===== src/rtl/chunked_serial_adder.sv =====
// rtl/chunked_serial_adder.sv - multi-cycle chunked adder/subtractor/accumulator with valid/ready handshakes
module chunked_serial_adder #(
  parameter int WIDTH = 16,
  parameter int CHUNK = 4
) (
  input  logic             clk,
  input  logic             rst,
  input  logic             in_valid,
  output logic             in_ready,
  input  logic [1:0]       op,
  input  logic [WIDTH-1:0] a,
  input  logic [WIDTH-1:0] b,
  input  logic             carry_in,
  output logic             out_valid,
  input  logic             out_ready,
  output logic [WIDTH-1:0] sum,
  output logic             carry_out,
  output logic             overflow,
  output logic [WIDTH-1:0] acc_out
);

  localparam int N  = WIDTH / CHUNK;
  localparam int KW = (N > 1) ? $clog2(N) : 1;
  localparam logic [KW-1:0] K_LAST = KW'(N - 1);

  localparam logic [1:0] OP_ADD = 2'b00;
  localparam logic [1:0] OP_SUB = 2'b01;
  localparam logic [1:0] OP_ACC = 2'b10;
  localparam logic [1:0] OP_CLR = 2'b11;

  typedef enum logic [1:0] {
    IDLE = 2'b00,
    BUSY = 2'b01,
    DONE = 2'b10
  } state_t;

  state_t state, state_next;

  // Latched effective operands for the operation in flight
  logic [WIDTH-1:0] x_r, y_r, res_r, acc_r;
  logic             c_r;
  logic             is_acc;
  logic [KW-1:0]    k;

  // Effective operands selected at accept time
  logic [WIDTH-1:0] ex, ey;
  logic             ec;

  // One chunk step of the ripple through the operand slices
  logic [CHUNK:0]   slice_sum;
  logic [WIDTH-1:0] res_step;
  logic             ovf_step;

  logic accept;

  assign accept    = in_valid && in_ready;
  assign out_valid = (state == DONE);
  assign acc_out   = acc_r;

  // Ready is free in IDLE; in DONE a new request can only enter as the result retires
  always_comb begin
    in_ready = 1'b0;
    case (state)
      IDLE:    in_ready = 1'b1;
      BUSY:    in_ready = 1'b0;
      DONE:    in_ready = out_ready;
      default: in_ready = 1'b0;
    endcase
  end

  // SUB is done as x + ~y + 1 so carry_out doubles as the no-borrow flag
  always_comb begin
    ex = a;
    ey = b;
    ec = carry_in;
    case (op)
      OP_ADD: begin
        ex = a;
        ey = b;
        ec = carry_in;
      end
      OP_SUB: begin
        ex = a;
        ey = ~b;
        ec = 1'b1;
      end
      OP_ACC: begin
        ex = acc_r;
        ey = a;
        ec = carry_in;
      end
      default: begin
        ex = a;
        ey = b;
        ec = carry_in;
      end
    endcase
  end

  // Add slice k and merge it into the partial result; MSB flags come from the full operands
  always_comb begin
    slice_sum = {1'b0, x_r[int'(k)*CHUNK +: CHUNK]}
              + {1'b0, y_r[int'(k)*CHUNK +: CHUNK]}
              + {{CHUNK{1'b0}}, c_r};
    res_step = res_r;
    res_step[int'(k)*CHUNK +: CHUNK] = slice_sum[CHUNK-1:0];
    ovf_step = (x_r[WIDTH-1] == y_r[WIDTH-1]) && (res_step[WIDTH-1] != x_r[WIDTH-1]);
  end

  // State register
  always_ff @(posedge clk or posedge rst) begin
    if (rst) begin
      state <= IDLE;
    end else begin
      state <= state_next;
    end
  end

  // Next-state: CLR skips BUSY, others walk N slices; DONE retires or chains a new request
  always_comb begin
    state_next = state;
    case (state)
      IDLE: begin
        if (accept) begin
          state_next = (op == OP_CLR) ? DONE : BUSY;
        end
      end
      BUSY: begin
        if (k == K_LAST) begin
          state_next = DONE;
        end
      end
      DONE: begin
        if (accept) begin
          state_next = (op == OP_CLR) ? DONE : BUSY;
        end else if (out_ready) begin
          state_next = IDLE;
        end
      end
      default: state_next = IDLE;
    endcase
  end

  // Datapath: latch operands on accept, step one chunk per BUSY cycle, register results at the end
  always_ff @(posedge clk or posedge rst) begin
    if (rst) begin
      x_r       <= '0;
      y_r       <= '0;
      res_r     <= '0;
      c_r       <= 1'b0;
      is_acc    <= 1'b0;
      k         <= '0;
      sum       <= '0;
      carry_out <= 1'b0;
      overflow  <= 1'b0;
      acc_r     <= '0;
    end else if (accept && (op == OP_CLR)) begin
      sum       <= '0;
      carry_out <= 1'b0;
      overflow  <= 1'b0;
      acc_r     <= '0;
    end else if (accept) begin
      x_r    <= ex;
      y_r    <= ey;
      c_r    <= ec;
      res_r  <= '0;
      k      <= '0;
      is_acc <= (op == OP_ACC);
    end else if (state == BUSY) begin
      res_r <= res_step;
      c_r   <= slice_sum[CHUNK];
      k     <= k + 1'b1;
      if (k == K_LAST) begin
        sum       <= res_step;
        carry_out <= slice_sum[CHUNK];
        overflow  <= ovf_step;
        if (is_acc) begin
          acc_r <= res_step;
        end
      end
    end
  end

endmodule


===== config.mk =====
export PLATFORM = asap7
export DESIGN_NAME = chunked_serial_adder
export DESIGN_NICKNAME = d
export VERILOG_FILES = /design/src/rtl/chunked_serial_adder.sv
export SDC_FILE = /design/constraint.sdc
export NUM_CORES = 1
export LEC_CHECK = 0
export ABC_CLOCK_PERIOD_IN_PS = 537
export BUFFER_PORTS_ARGS = -buffer_cell BUFx2_ASAP7_75t_R
export CAP_MARGIN = 20
export CORE_UTILIZATION = 30
export CORNER = TC
export DETAILED_ROUTE_END_ITERATION = 8
export PLACE_DENSITY = 0.6
export SYNTH_ARGS = -nofsm -noshare
export SYNTH_HDL_FRONTEND = slang
export SYNTH_SLANG_ARGS = --single-unit

===== constraint.sdc =====
# times in ps, capacitances in fF
create_clock -name clk -period 537 [get_ports clk]
set_input_delay 80.55 -clock clk [delete_from_list [all_inputs] [get_ports clk]]
set_output_delay 80.55 -clock clk [all_outputs]
set_load 2 [all_outputs]

---- Word-level counts from Yosys, hierarchy flattened ----
Index checks and enable logic that the tools add are counted.
operators by class
  $add $sub $neg .......................... 4
  equality and inequality tests ........... 12
  shift-type cells ........................ 4
  multiplexer cells ....................... 34
  bitwise gates (word level) .............. 2
  reductions and logical operators ........ 13
operators by type and width
  operator                                                                 number
  16-bit 2-to-1 mux                                                        12
  4-bit negator with 33-bit output                                         1
  4-bit by 33-bit variable shift with 16-bit output, first input constant  1
  4-bit by 33-bit indexed part select with 16-bit output                   1
  16-bit case mux with 2 select lines                                      1
  16-bit by 5-bit indexed part select with 4-bit output                    2
  16-bit bitwise mux                                                       1
  16-bit NOT                                                               1
  2-bit 2-to-1 mux                                                         7
  1-bit 2-to-1 mux                                                         11
  2-bit equality test, second input constant                               4
  2-bit nonzero test                                                       4
  2-bit case mux with 3 select lines                                       1
  3-bit AND reduction                                                      2
  4-bit by 4-bit adder with 5-bit output                                   1
  5-bit by 1-bit adder with 5-bit output                                   1
  2-bit by 1-bit equality test with 1-bit output, second input constant    2
  2-bit != test, second input constant                                     2
  2-bit AND reduction                                                      2
  4-bit AND reduction                                                      1
  1-bit logical AND                                                        3
  3-bit by 1-bit != test with 1-bit output, second input constant          1
  2-bit by 1-bit adder with 2-bit output, second input constant            1
  2-bit logical NOT                                                        1
  5 further kinds                                                          5
word-level totals
  flip-flop bits (word level) ............. 88
  input bits .............................. 39
  output and inout port bits .............. 36
  logic and storage cells ................. 80

---- Depth between registers and ports, before layout ----
Gate-level depths: netlist (run 1).
  depth after elaboration ................. 11
  gate-level depth with buffers ........... 13
  gate-level depth less buffers ........... 10

---- Worst setup path before layout (run 1) ----
No wires, ideal clock.
  path kind ............................... register to register
  from .................................... register k[1]
  to ...................................... register acc_r[13], in the netlist acc_out[13]
  setup time .............................. 27.8 ps
  arrival ................................. 395.3 ps
  required time ........................... 509.2 ps
  path slack .............................. 113.9 ps
  stages on the path, launching flop included .. 13
  path buffers ............................ 5
  period minus slack after synthesis ...... 423.1 ps
  cells stage by stage .................... DFFASRHQNx1 -> BUFx12f -> BUFx6f -> BUFx2 -> BUFx2 -> AO21x1 -> AO21x1 -> FAx1 -> INVx1 -> FAx1 -> BUFx2 -> OR3x1 -> OAI21x1
between the ends
  word-level cells in the longest chain between the ends .. 10
  elaborated cells between the ends (all ways) .. 16
  those cells by class .................... add/sub (3); eq/ne (1); shift (4); mux (6); reduce/logical (2)
RTL lines
  what                                                                      line      text
  from (decl)                                                               43        logic [KW-1:0] k;
  from (signal assigned)                                                    172       k <= k + 1'b1;
  16-bit by 5-bit indexed part select with 4-bit output (on tied branches)  102, 103
  4-bit by 4-bit adder with 5-bit output                                    103       + {1'b0, y_r[int'(k)*CHUNK +: CHUNK]}
  5-bit by 1-bit adder with 5-bit output                                    104       + {{CHUNK{1'b0}}, c_r};
  4-bit by 33-bit indexed part select with 16-bit output                    106       res_step[int'(k)*CHUNK +: CHUNK] = slice_sum[CHUNK-1:0];
  16-bit bitwise mux                                                        106
  16-bit 2-to-1 mux                                                         177       if (is_acc) begin
  16-bit 2-to-1 mux                                                         173       if (k == K_LAST) begin
  16-bit 2-to-1 mux                                                         169       end else if (state == BUSY) begin
  16-bit 2-to-1 mux                                                         162       end else if (accept) begin
  16-bit 2-to-1 mux                                                         157       end else if (accept && (op == OP_CLR)) begin
  to (signal assigned)                                                      178       acc_r <= res_step;
  to (decl)                                                                 40        logic [WIDTH-1:0] x_r, y_r, res_r, acc_r;
Several ways; a longest one is shown, not always the timed one. The select of a mux whose other input is x is not followed.
A chain may end at the register's enable or synchronous reset.

---- Worst setup path after layout (run 1) ----
Ends and elaborated chain as after synthesis.

==> qor_table.md, run 1 <==
| Quantity | This run | Unit |
| --- | --- | --- |
| Final min period | 481 | ps |
| Maximum fanout along the worst path | 14 | - |
| Adder and majority gate portion of the synthesized area | 0.784 | % |
| Post-CTS Setup Repair Bufs | 0 | - |
| Gate count of the mapped netlist | 448 | - |
| Final Cycle Share | 89.6 | % |
| Clock slew seen by the registers of the worst setup and hold paths | 27 | ps |
| Leakage component of the power | 49.6 | nW |
| Fin. max-slew vios | 0 | - |
| Effective utilization at floorplan | 30.8 | % |
| DRC viols | 0 | - |
| Main combinational cell family by area after synthesis | compound AO/OA/AOI/OAI gates | - |
| Startpoint of the worst register-to-register path | k[1] | - |
| Post-synthesis average cell area | 0.154 | um2 |
| Total of max-cap violations | 0 | - |
| Share of synthesized registers carrying an async set or reset | 100 | % |
| Count of port buffers added during placement | 74 | - |
| Synth area leaders | DFFASRHQNx1_ASAP7_75t_R, AO32x1_ASAP7_75t_R, OAI21x1_ASAP7_75t_R | - |
| Max-slew headroom at the worst pin | 40.0 | % |
| Data arrival time of the critical path | 528 | ps |
| Unrepaired setup endpoints after global routing | false | - |
| Average wire per cell in the routed design | 2.30 | um |
| Relative contribution of combinational cells to total power | 54.5 | % |
| Portion of total power attributed to the clock network | 11.3 | % |
| Proportion of synthesized chip area in sequential cells | 46.3 | % |
| Type of the worst setup path | reg -> reg | - |
| Overall global routing resource usage | 6.65 | % |
| Chip Height | 17.1 | um |
| Drt pass-1 iters | 4 | - |
| Slew of the pin with the lowest slew margin | 192 | ps |
| Area fraction in compound gates after synthesis | 27.7 | % |
| Number of rows created at floorplan | 55 | - |
| Reported net switching power | 0.000465 | W |
| 1st-iter DRT viols | 179 | - |
| Worst-case clock skew | 4.24 | ps |
| Sequential share of power | 34.2 | % |
| Post-cts gate resize count | 0 | - |
| Synth unique cells | 35 | - |
| Final routed wirelength across all metal layers | 1620 | um |
| CTS Root Buffer Type | BUFx4_ASAP7_75t_R | - |
| Xor and xnor fraction of the mapped netlist area | 4.66 | % |
| Largest net degree at the start of global routing | 85 | - |
| DRT antenna net count | 0 | - |
| Number of buffers created by CTS | 9 | - |
| Crit Reg-Reg Endpoint | acc_out[13] | - |
| CTS tree | done | - |
| Power density over cell area | 12,900 | mW/mm2 |
| Final hold violations | 0 | - |
| Ports | 75 | - |
| Detailed-placement wirelength estimate | 1200 | um |
| Number of cells on the worst reg-to-reg path | 8 | - |
| Via-to-Cell Ratio | 7.07 | - |
| H-tree levels | 3 | - |
| Summed negative setup slack over all endpoints | 0 | ps |
| Buffer levels on the longest clock path | 2 | - |
| Total grt overflow | 0 | - |
| Antenna fix cells | 0 | - |
| Result of the run | completed | - |
| Die ar. | 294 | um2 |
| Width of the die | 17.1 | um |
| Gp weighted congestion | 0.576 | - |
| Most numerous cell types in the synthesized netlist | DFFASRHQNx1_ASAP7_75t_R, INVx1_ASAP7_75t_R, NAND2x1_ASAP7_75t_R | - |
| Core footprint | 224 | um2 |
| Final setup viols | 0 | - |
| Most used flip-flop cell after synthesis | DFFASRHQNx1_ASAP7_75t_R | - |
| Netlist Area Pre-Place | 68.8 | um2 |
| Hold Buf Count CTS | 0 | - |
| Critical Path End Type | register | - |
| Reg2reg setup slack | 56 | ps |
| Cell taking the most area after synthesis | DFFASRHQNx1_ASAP7_75t_R | - |
| Launching element type of the critical path | register | - |
| Class of the most critical hold timing path | in -> async | - |
| Nets | 629 | - |
| TritonCTS Sinks | 84 | - |
| Overall power | 0.00104 | W |
| Vias in the first global route | 4,542 | - |
| Utilization after layout | 36.0 | % |
| Simple-gate portion of the synthesized area | 11.4 | % |
| Vias after detailed routing | 4,969 | - |
| Clk Latency, worst-skew pair | 65 | ps |
| Global-route wire length before repair | 2480 | um |
| Data required time of the worst path | 584 | ps |
| Switching part of the total | 44.8 | % |
| Top cell type's share of synthesized area | 46.3 | % |
| Ratio of cells with drive above 1 in the final layout | 31.0 | % |
| Number of flip-flops and latches in the synthesized netlist | 84 | - |
| Worst vdd rail ir drop | 4.48 | mV |
| Cell with the most instances after synthesis | DFFASRHQNx1_ASAP7_75t_R | - |
| Layout area overhead | 17.0 | % |
| Power Internal | 0.000573 | W |
| Maximum clock rate | 2080 | MHz |
| Yosys Warn Count | 1 | - |
==> power by group through the flow <==
| stage | Combinational (W) | Sequential [W] | Clock [W] |
|---|---|---|---|
| finish | 0.000566 | 0.000355 | 0.000117 |
| global route | 0.000591 | 0.000361 | 0.000125 |
| CTS | 0.000567 | 0.000356 | 0.000119 |
| detailed placement | 0.000565 | 0.000362 | 0 |
| global placement | 0.000560 | 0.000361 | 0 |
| floorplan | 0.000497 | 0.000342 | 0 |
==> state kept, by name, summed over array words and instances, names as in the netlist <==
register and count:
overflow 1, acc_out 16, k 2, is_acc 1, state 2, x_r 16
y_r 16, c_r 1, carry_out 1, res_r 12, sum 16
==> final cells by class <==
type	instances	area, um2
flip-flops and latches	84	31.8
fillers	1105	143
clock inverters	4	0.379
well taps	110	3.21
multi-input cells	259	30.7
tie cells	84	3.67
repair buffers	82	6.21
clock buffers	12	1.37
inverters	68	3.12
==> per-layer routing <==
layer | GRT usage (%) | wire, um
M3 | 13.2 | 809
M5 | 2.51 | 70
M2 | 15.2 | 603
M7 | 0 | 0
M6 | 0 | 0
M4 | 1.69 | 134
==> cell usage in the layout (no fill, tap or decap), types with 3 or more instances in the layout <==
cell type                count
AO211x2_ASAP7_75t_R          8
DFFASRHQNx1_ASAP7_75t_R     84
OR4x1_ASAP7_75t_R            9
OA21x2_ASAP7_75t_R           8
AO21x1_ASAP7_75t_R          12
INVx1_ASAP7_75t_R           65
AND2x2_ASAP7_75t_R          17
OAI21x1_ASAP7_75t_R         27
OAI22x1_ASAP7_75t_R         15
OR5x1_ASAP7_75t_R           10
OA211x2_ASAP7_75t_R         20
XNOR2x2_ASAP7_75t_R          3
AO22x1_ASAP7_75t_R          17
BUFx2_ASAP7_75t_R           75
OR2x2_ASAP7_75t_R            5
BUFx3_ASAP7_75t_R            6
XOR2x2_ASAP7_75t_R          17
AOI21x1_ASAP7_75t_R         16
AO32x1_ASAP7_75t_R          27
NOR2x1_ASAP7_75t_R           7
BUFx4_ASAP7_75t_R            9
TIEHIx1_ASAP7_75t_R         84
NAND2x1_ASAP7_75t_R         30
==> cell families after synthesis <==
logic type,after synthesis
DFF,84
buffers and inverters,104
and+or+nand+nor,84
other,1
AOI/OAI and AO/OA,152
xor gates and xnor gates,20
adders and majority gates,3
==> how the worst max path moves through the flow <==
stage | from | cells after the start | slack (ps) | end
detailed placement | k[1] | 8 | 54 | acc_out[13]
global placement | k[1] | 8 | 64 | acc_out[13]
floorplan | k[1] | 12 | 114 | acc_out[13]
global route | k[1] | 8 | 39 | acc_out[13]
CTS | k[1] | 8 | 54 | acc_out[13]
finish | k[1] | 8 | 56 | acc_out[13]
==> per-stage QoR <==
step / setup slack [ps] / hold slack (ps) / instances / area, um2
6_report: 55.7 / 38.7 / 703 / 80.5
5_1_grt: 38.9 / 36.8 / 703 / 80.5
4_1_cts: 53.8 / 38.1 / 703 / 80.5
3_5_place_dp: 53.7 / 56.9 / 687 / 78.7
3_3_place_gp: 63.6 / 56.6 / 687 / 78.7
2_1_floorplan: 114 / 54.7 / 531 / 72.4
==> worst max-delay path, cell delays in order (launching register included) <==
cell	delay (ps)
DFFASRHQNx1_ASAP7_75t_R	118
OR2x2_ASAP7_75t_R	45
OAI21x1_ASAP7_75t_R	11
AO21x1_ASAP7_75t_R	27
FAx1_ASAP7_75t_R	38
INVx1_ASAP7_75t_R	21
FAx1_ASAP7_75t_R	131
OR3x1_ASAP7_75t_R	59
OAI21x1_ASAP7_75t_R	10
No activity file was read; power rests on OpenSTA's default activity.
==> run 2: changes to the inputs <==
--- a/config.mk
+++ b/config.mk
@@ -11,7 +11,7 @@
 export CORE_UTILIZATION = 30
 export CORNER = TC
 export DETAILED_ROUTE_END_ITERATION = 8
-export PLACE_DENSITY = 0.6
+export PLACE_DENSITY = 0.46
 export SYNTH_ARGS = -nofsm -noshare
 export SYNTH_HDL_FRONTEND = slang
 export SYNTH_SLANG_ARGS = --single-unit
==> run 2 against run 1 <==
  * Critical path depth increased by 1
  * Register-to-register slack improved by 14 ps
  * Via count decreased by 0.80%
  * Maximum frequency increased by 2.9%
  * Critical endpoint unchanged
==> qor_table.md, run 2 (synthesis results as in run 1) <==
| Quantity | This run | Unit |
| --- | --- | --- |
| Result of the run | completed | - |
| Worst-case clock skew | 5.77 | ps |
| Total of max-cap violations | 0 | - |
| Maximum fanout along the worst path | 46 | - |
| Drt pass-1 iters | 4 | - |
| Slew of the pin with the lowest slew margin | 183 | ps |
| Width of the die | 17.1 | um |
| Hold slack final | 42.9 | ps |
| Antenna fix cells | 0 | - |
| Final routed wirelength across all metal layers | 1660 | um |
| Critical Path End Type | register | - |
| Cell area reported after detailed placement | 78.8 | um2 |
| Vias in the first global route | 4,438 | - |
| Launching element type of the critical path | register | - |
| Nets | 630 | - |
| Gp weighted congestion | 0.565 | - |
| Global-route wire length before repair | 2540 | um |
| Type of the worst setup path | reg -> reg | - |
| Startpoint of the most critical hold path | out_ready | - |
| Post-CTS Setup Repair Bufs | 0 | - |
| Endpoint of the worst hold-timing path | state[1] | - |
| Vias after detailed routing | 4,929 | - |
| Data required time of the worst path | 583 | ps |
| Power density over cell area | 12,900 | mW/mm2 |
| CTS Root Buffer Type | BUFx4_ASAP7_75t_R | - |
| Average wire per cell in the routed design | 2.35 | um |
| CTS tree | done | - |
| Commonest cells after routing, fill and taps aside | DFFASRHQNx1_ASAP7_75t_R, TIEHIx1_ASAP7_75t_R, BUFx2_ASAP7_75t_R, INVx1_ASAP7_75t_R, NAND2x1_ASAP7_75t_R | - |
| Total grt overflow | 0 | - |
| Worst vdd rail ir drop | 3.82 | mV |
| Critical Path Most Common Cell | FAx1_ASAP7_75t_R | - |
| Maximum clock rate | 2140 | MHz |
| Ports | 75 | - |
| 1st-iter DRT viols | 137 | - |
| Effective utilization at floorplan | 30.8 | % |
| Max-slew headroom at the worst pin | 43.0 | % |
| DRC viols | 0 | - |
| Final non-filler cell area | 80.5 | um2 |
| Layout area overhead | 17.0 | % |
| Startpoint of the worst register-to-register path | k[1] | - |
| DRT antenna net count | 0 | - |
| Die ar. | 294 | um2 |
| Final setup viols | 0 | - |
| Final min period | 468 | ps |
| Reg2reg setup slack | 69 | ps |
| TritonCTS Sinks | 84 | - |
| Leakage component of the power | 49.7 | nW |
| Via-to-Cell Ratio | 7.00 | - |
| Detailed-placement wirelength estimate | 1210 | um |
| Final hold violations | 0 | - |
| Unrepaired setup endpoints after global routing | false | - |
| Overall power | 0.00104 | W |
| Clock slew seen by the registers of the worst setup and hold paths | 26 | ps |
| Data arrival time of the critical path | 514 | ps |
| Largest net degree at the start of global routing | 85 | - |
| Summed negative setup slack over all endpoints | 0 | ps |
| Crit-path slowest cell | FAx1_ASAP7_75t_R | - |
| Ratio of cells with drive above 1 in the final layout | 31.1 | % |
| Cell Chain, Critical Path | BUFx6f, NAND2x1, OA211x2, AO21x1, FAx1, INVx1, FAx1, OR3x1, OAI21x1 | - |
| WHS Path Cells | 3 | - |
| Number of buffers created by CTS | 9 | - |
| Buffer levels on the longest clock path | 2 | - |
| Overall global routing resource usage | 6.82 | % |
| Biggest cell delay along the critical path | 133 | ps |
| Number of rows created at floorplan | 55 | - |
| Core footprint | 224 | um2 |
| Hold Buf Count CTS | 0 | - |
| Clk Latency, worst-skew pair | 66 | ps |
| Final Cycle Share | 87.1 | % |
| Number of cells on the worst reg-to-reg path | 9 | - |
| Crit Reg-Reg Endpoint | acc_out[13] | - |
| Fin. max-slew vios | 0 | - |
| H-tree levels | 3 | - |
| Count of port buffers added during placement | 74 | - |
| Class of the most critical hold timing path | in -> reg | - |
| Chip Height | 17.1 | um |
| Post-cts gate resize count | 0 | - |
-- run 2: cell types whose count changed in the layout (fill, tap and decap cells not counted) --
cell / before / now
INVx4_ASAP7_75t_R: 2 / 0
BUFx2_ASAP7_75t_R: 75 / 76
INVx5_ASAP7_75t_R: 2 / 0
BUFx8_ASAP7_75t_R: 1 / 0
INVx3_ASAP7_75t_R: 1 / 4
BUFx3_ASAP7_75t_R: 6 / 7
BUFx10_ASAP7_75t_R: 1 / 2
-- run 2: critical path: cells and delay by family, from the launching register on --
kind / cells / cell delay, ps
flops: 1 / 62
buf+inv: 2 / 60
fa+ha+maj: 2 / 168
simple gates: 2 / 74
compound gates: 3 / 73
-- run 2: area by class of cell --
cell class,instances,area [um2]
fillers,1113,143
flip-flops and latches,84,31.8
multi-input cells,259,30.7
repair buffers,83,6.30
tie cells,84,3.67
well taps,110,3.21
inverters,68,3.12
clock buffers,13,1.47
clock inverters,3,0.219
-- run 2: power breakdown --
group | total [W] | internal [W] | switching, W | leakage [nW]
sequential | 0.000349 | 0.000282 | 0.0000673 | 13.7
clock | 0.000116 | 0.0000516 | 0.0000646 | 2.05
combinational | 0.000571 | 0.000242 | 0.000328 | 33.9
-- run 2: how the worst max path moves through the flow --
| stage | from | endpoint | slack (ps) | depth (start not counted) |
|---|---|---|---|---|
| after floorplan | k[1] | acc_out[13] | 114 | 12 |
| after global placement | k[1] | acc_out[13] | 70 | 9 |
| after detailed placement | k[1] | acc_out[13] | 69 | 9 |
| after CTS | k[1] | acc_out[13] | 67 | 9 |
| after global routing | k[1] | acc_out[13] | 54 | 9 |
| final | k[1] | acc_out[13] | 69 | 9 |
-- run 2: metal layers --
layer | GRT usage [%] | vias to the layer above | routed length [um]
M7 | 0 | - | 0
M6 | 0 | 0 | 0
M5 | 2.63 | 0 | 70
M4 | 1.34 | 62 | 94
M3 | 13.6 | 250 | 824
M2 | 15.9 | 2856 | 668
M1 | - | 1761 | -
-- run 2: metrics by stage --
step | utilization, % | setup slack [ps] | std cells
6_report | 36.0 | 69.5 | 704
5_1_grt | 36.0 | 53.6 | 704
4_1_cts | 36.0 | 66.8 | 704
3_5_place_dp | 35.2 | 68.6 | 688
3_3_place_gp | 35.2 | 69.8 | 688
2_1_floorplan | - | 114 | 531
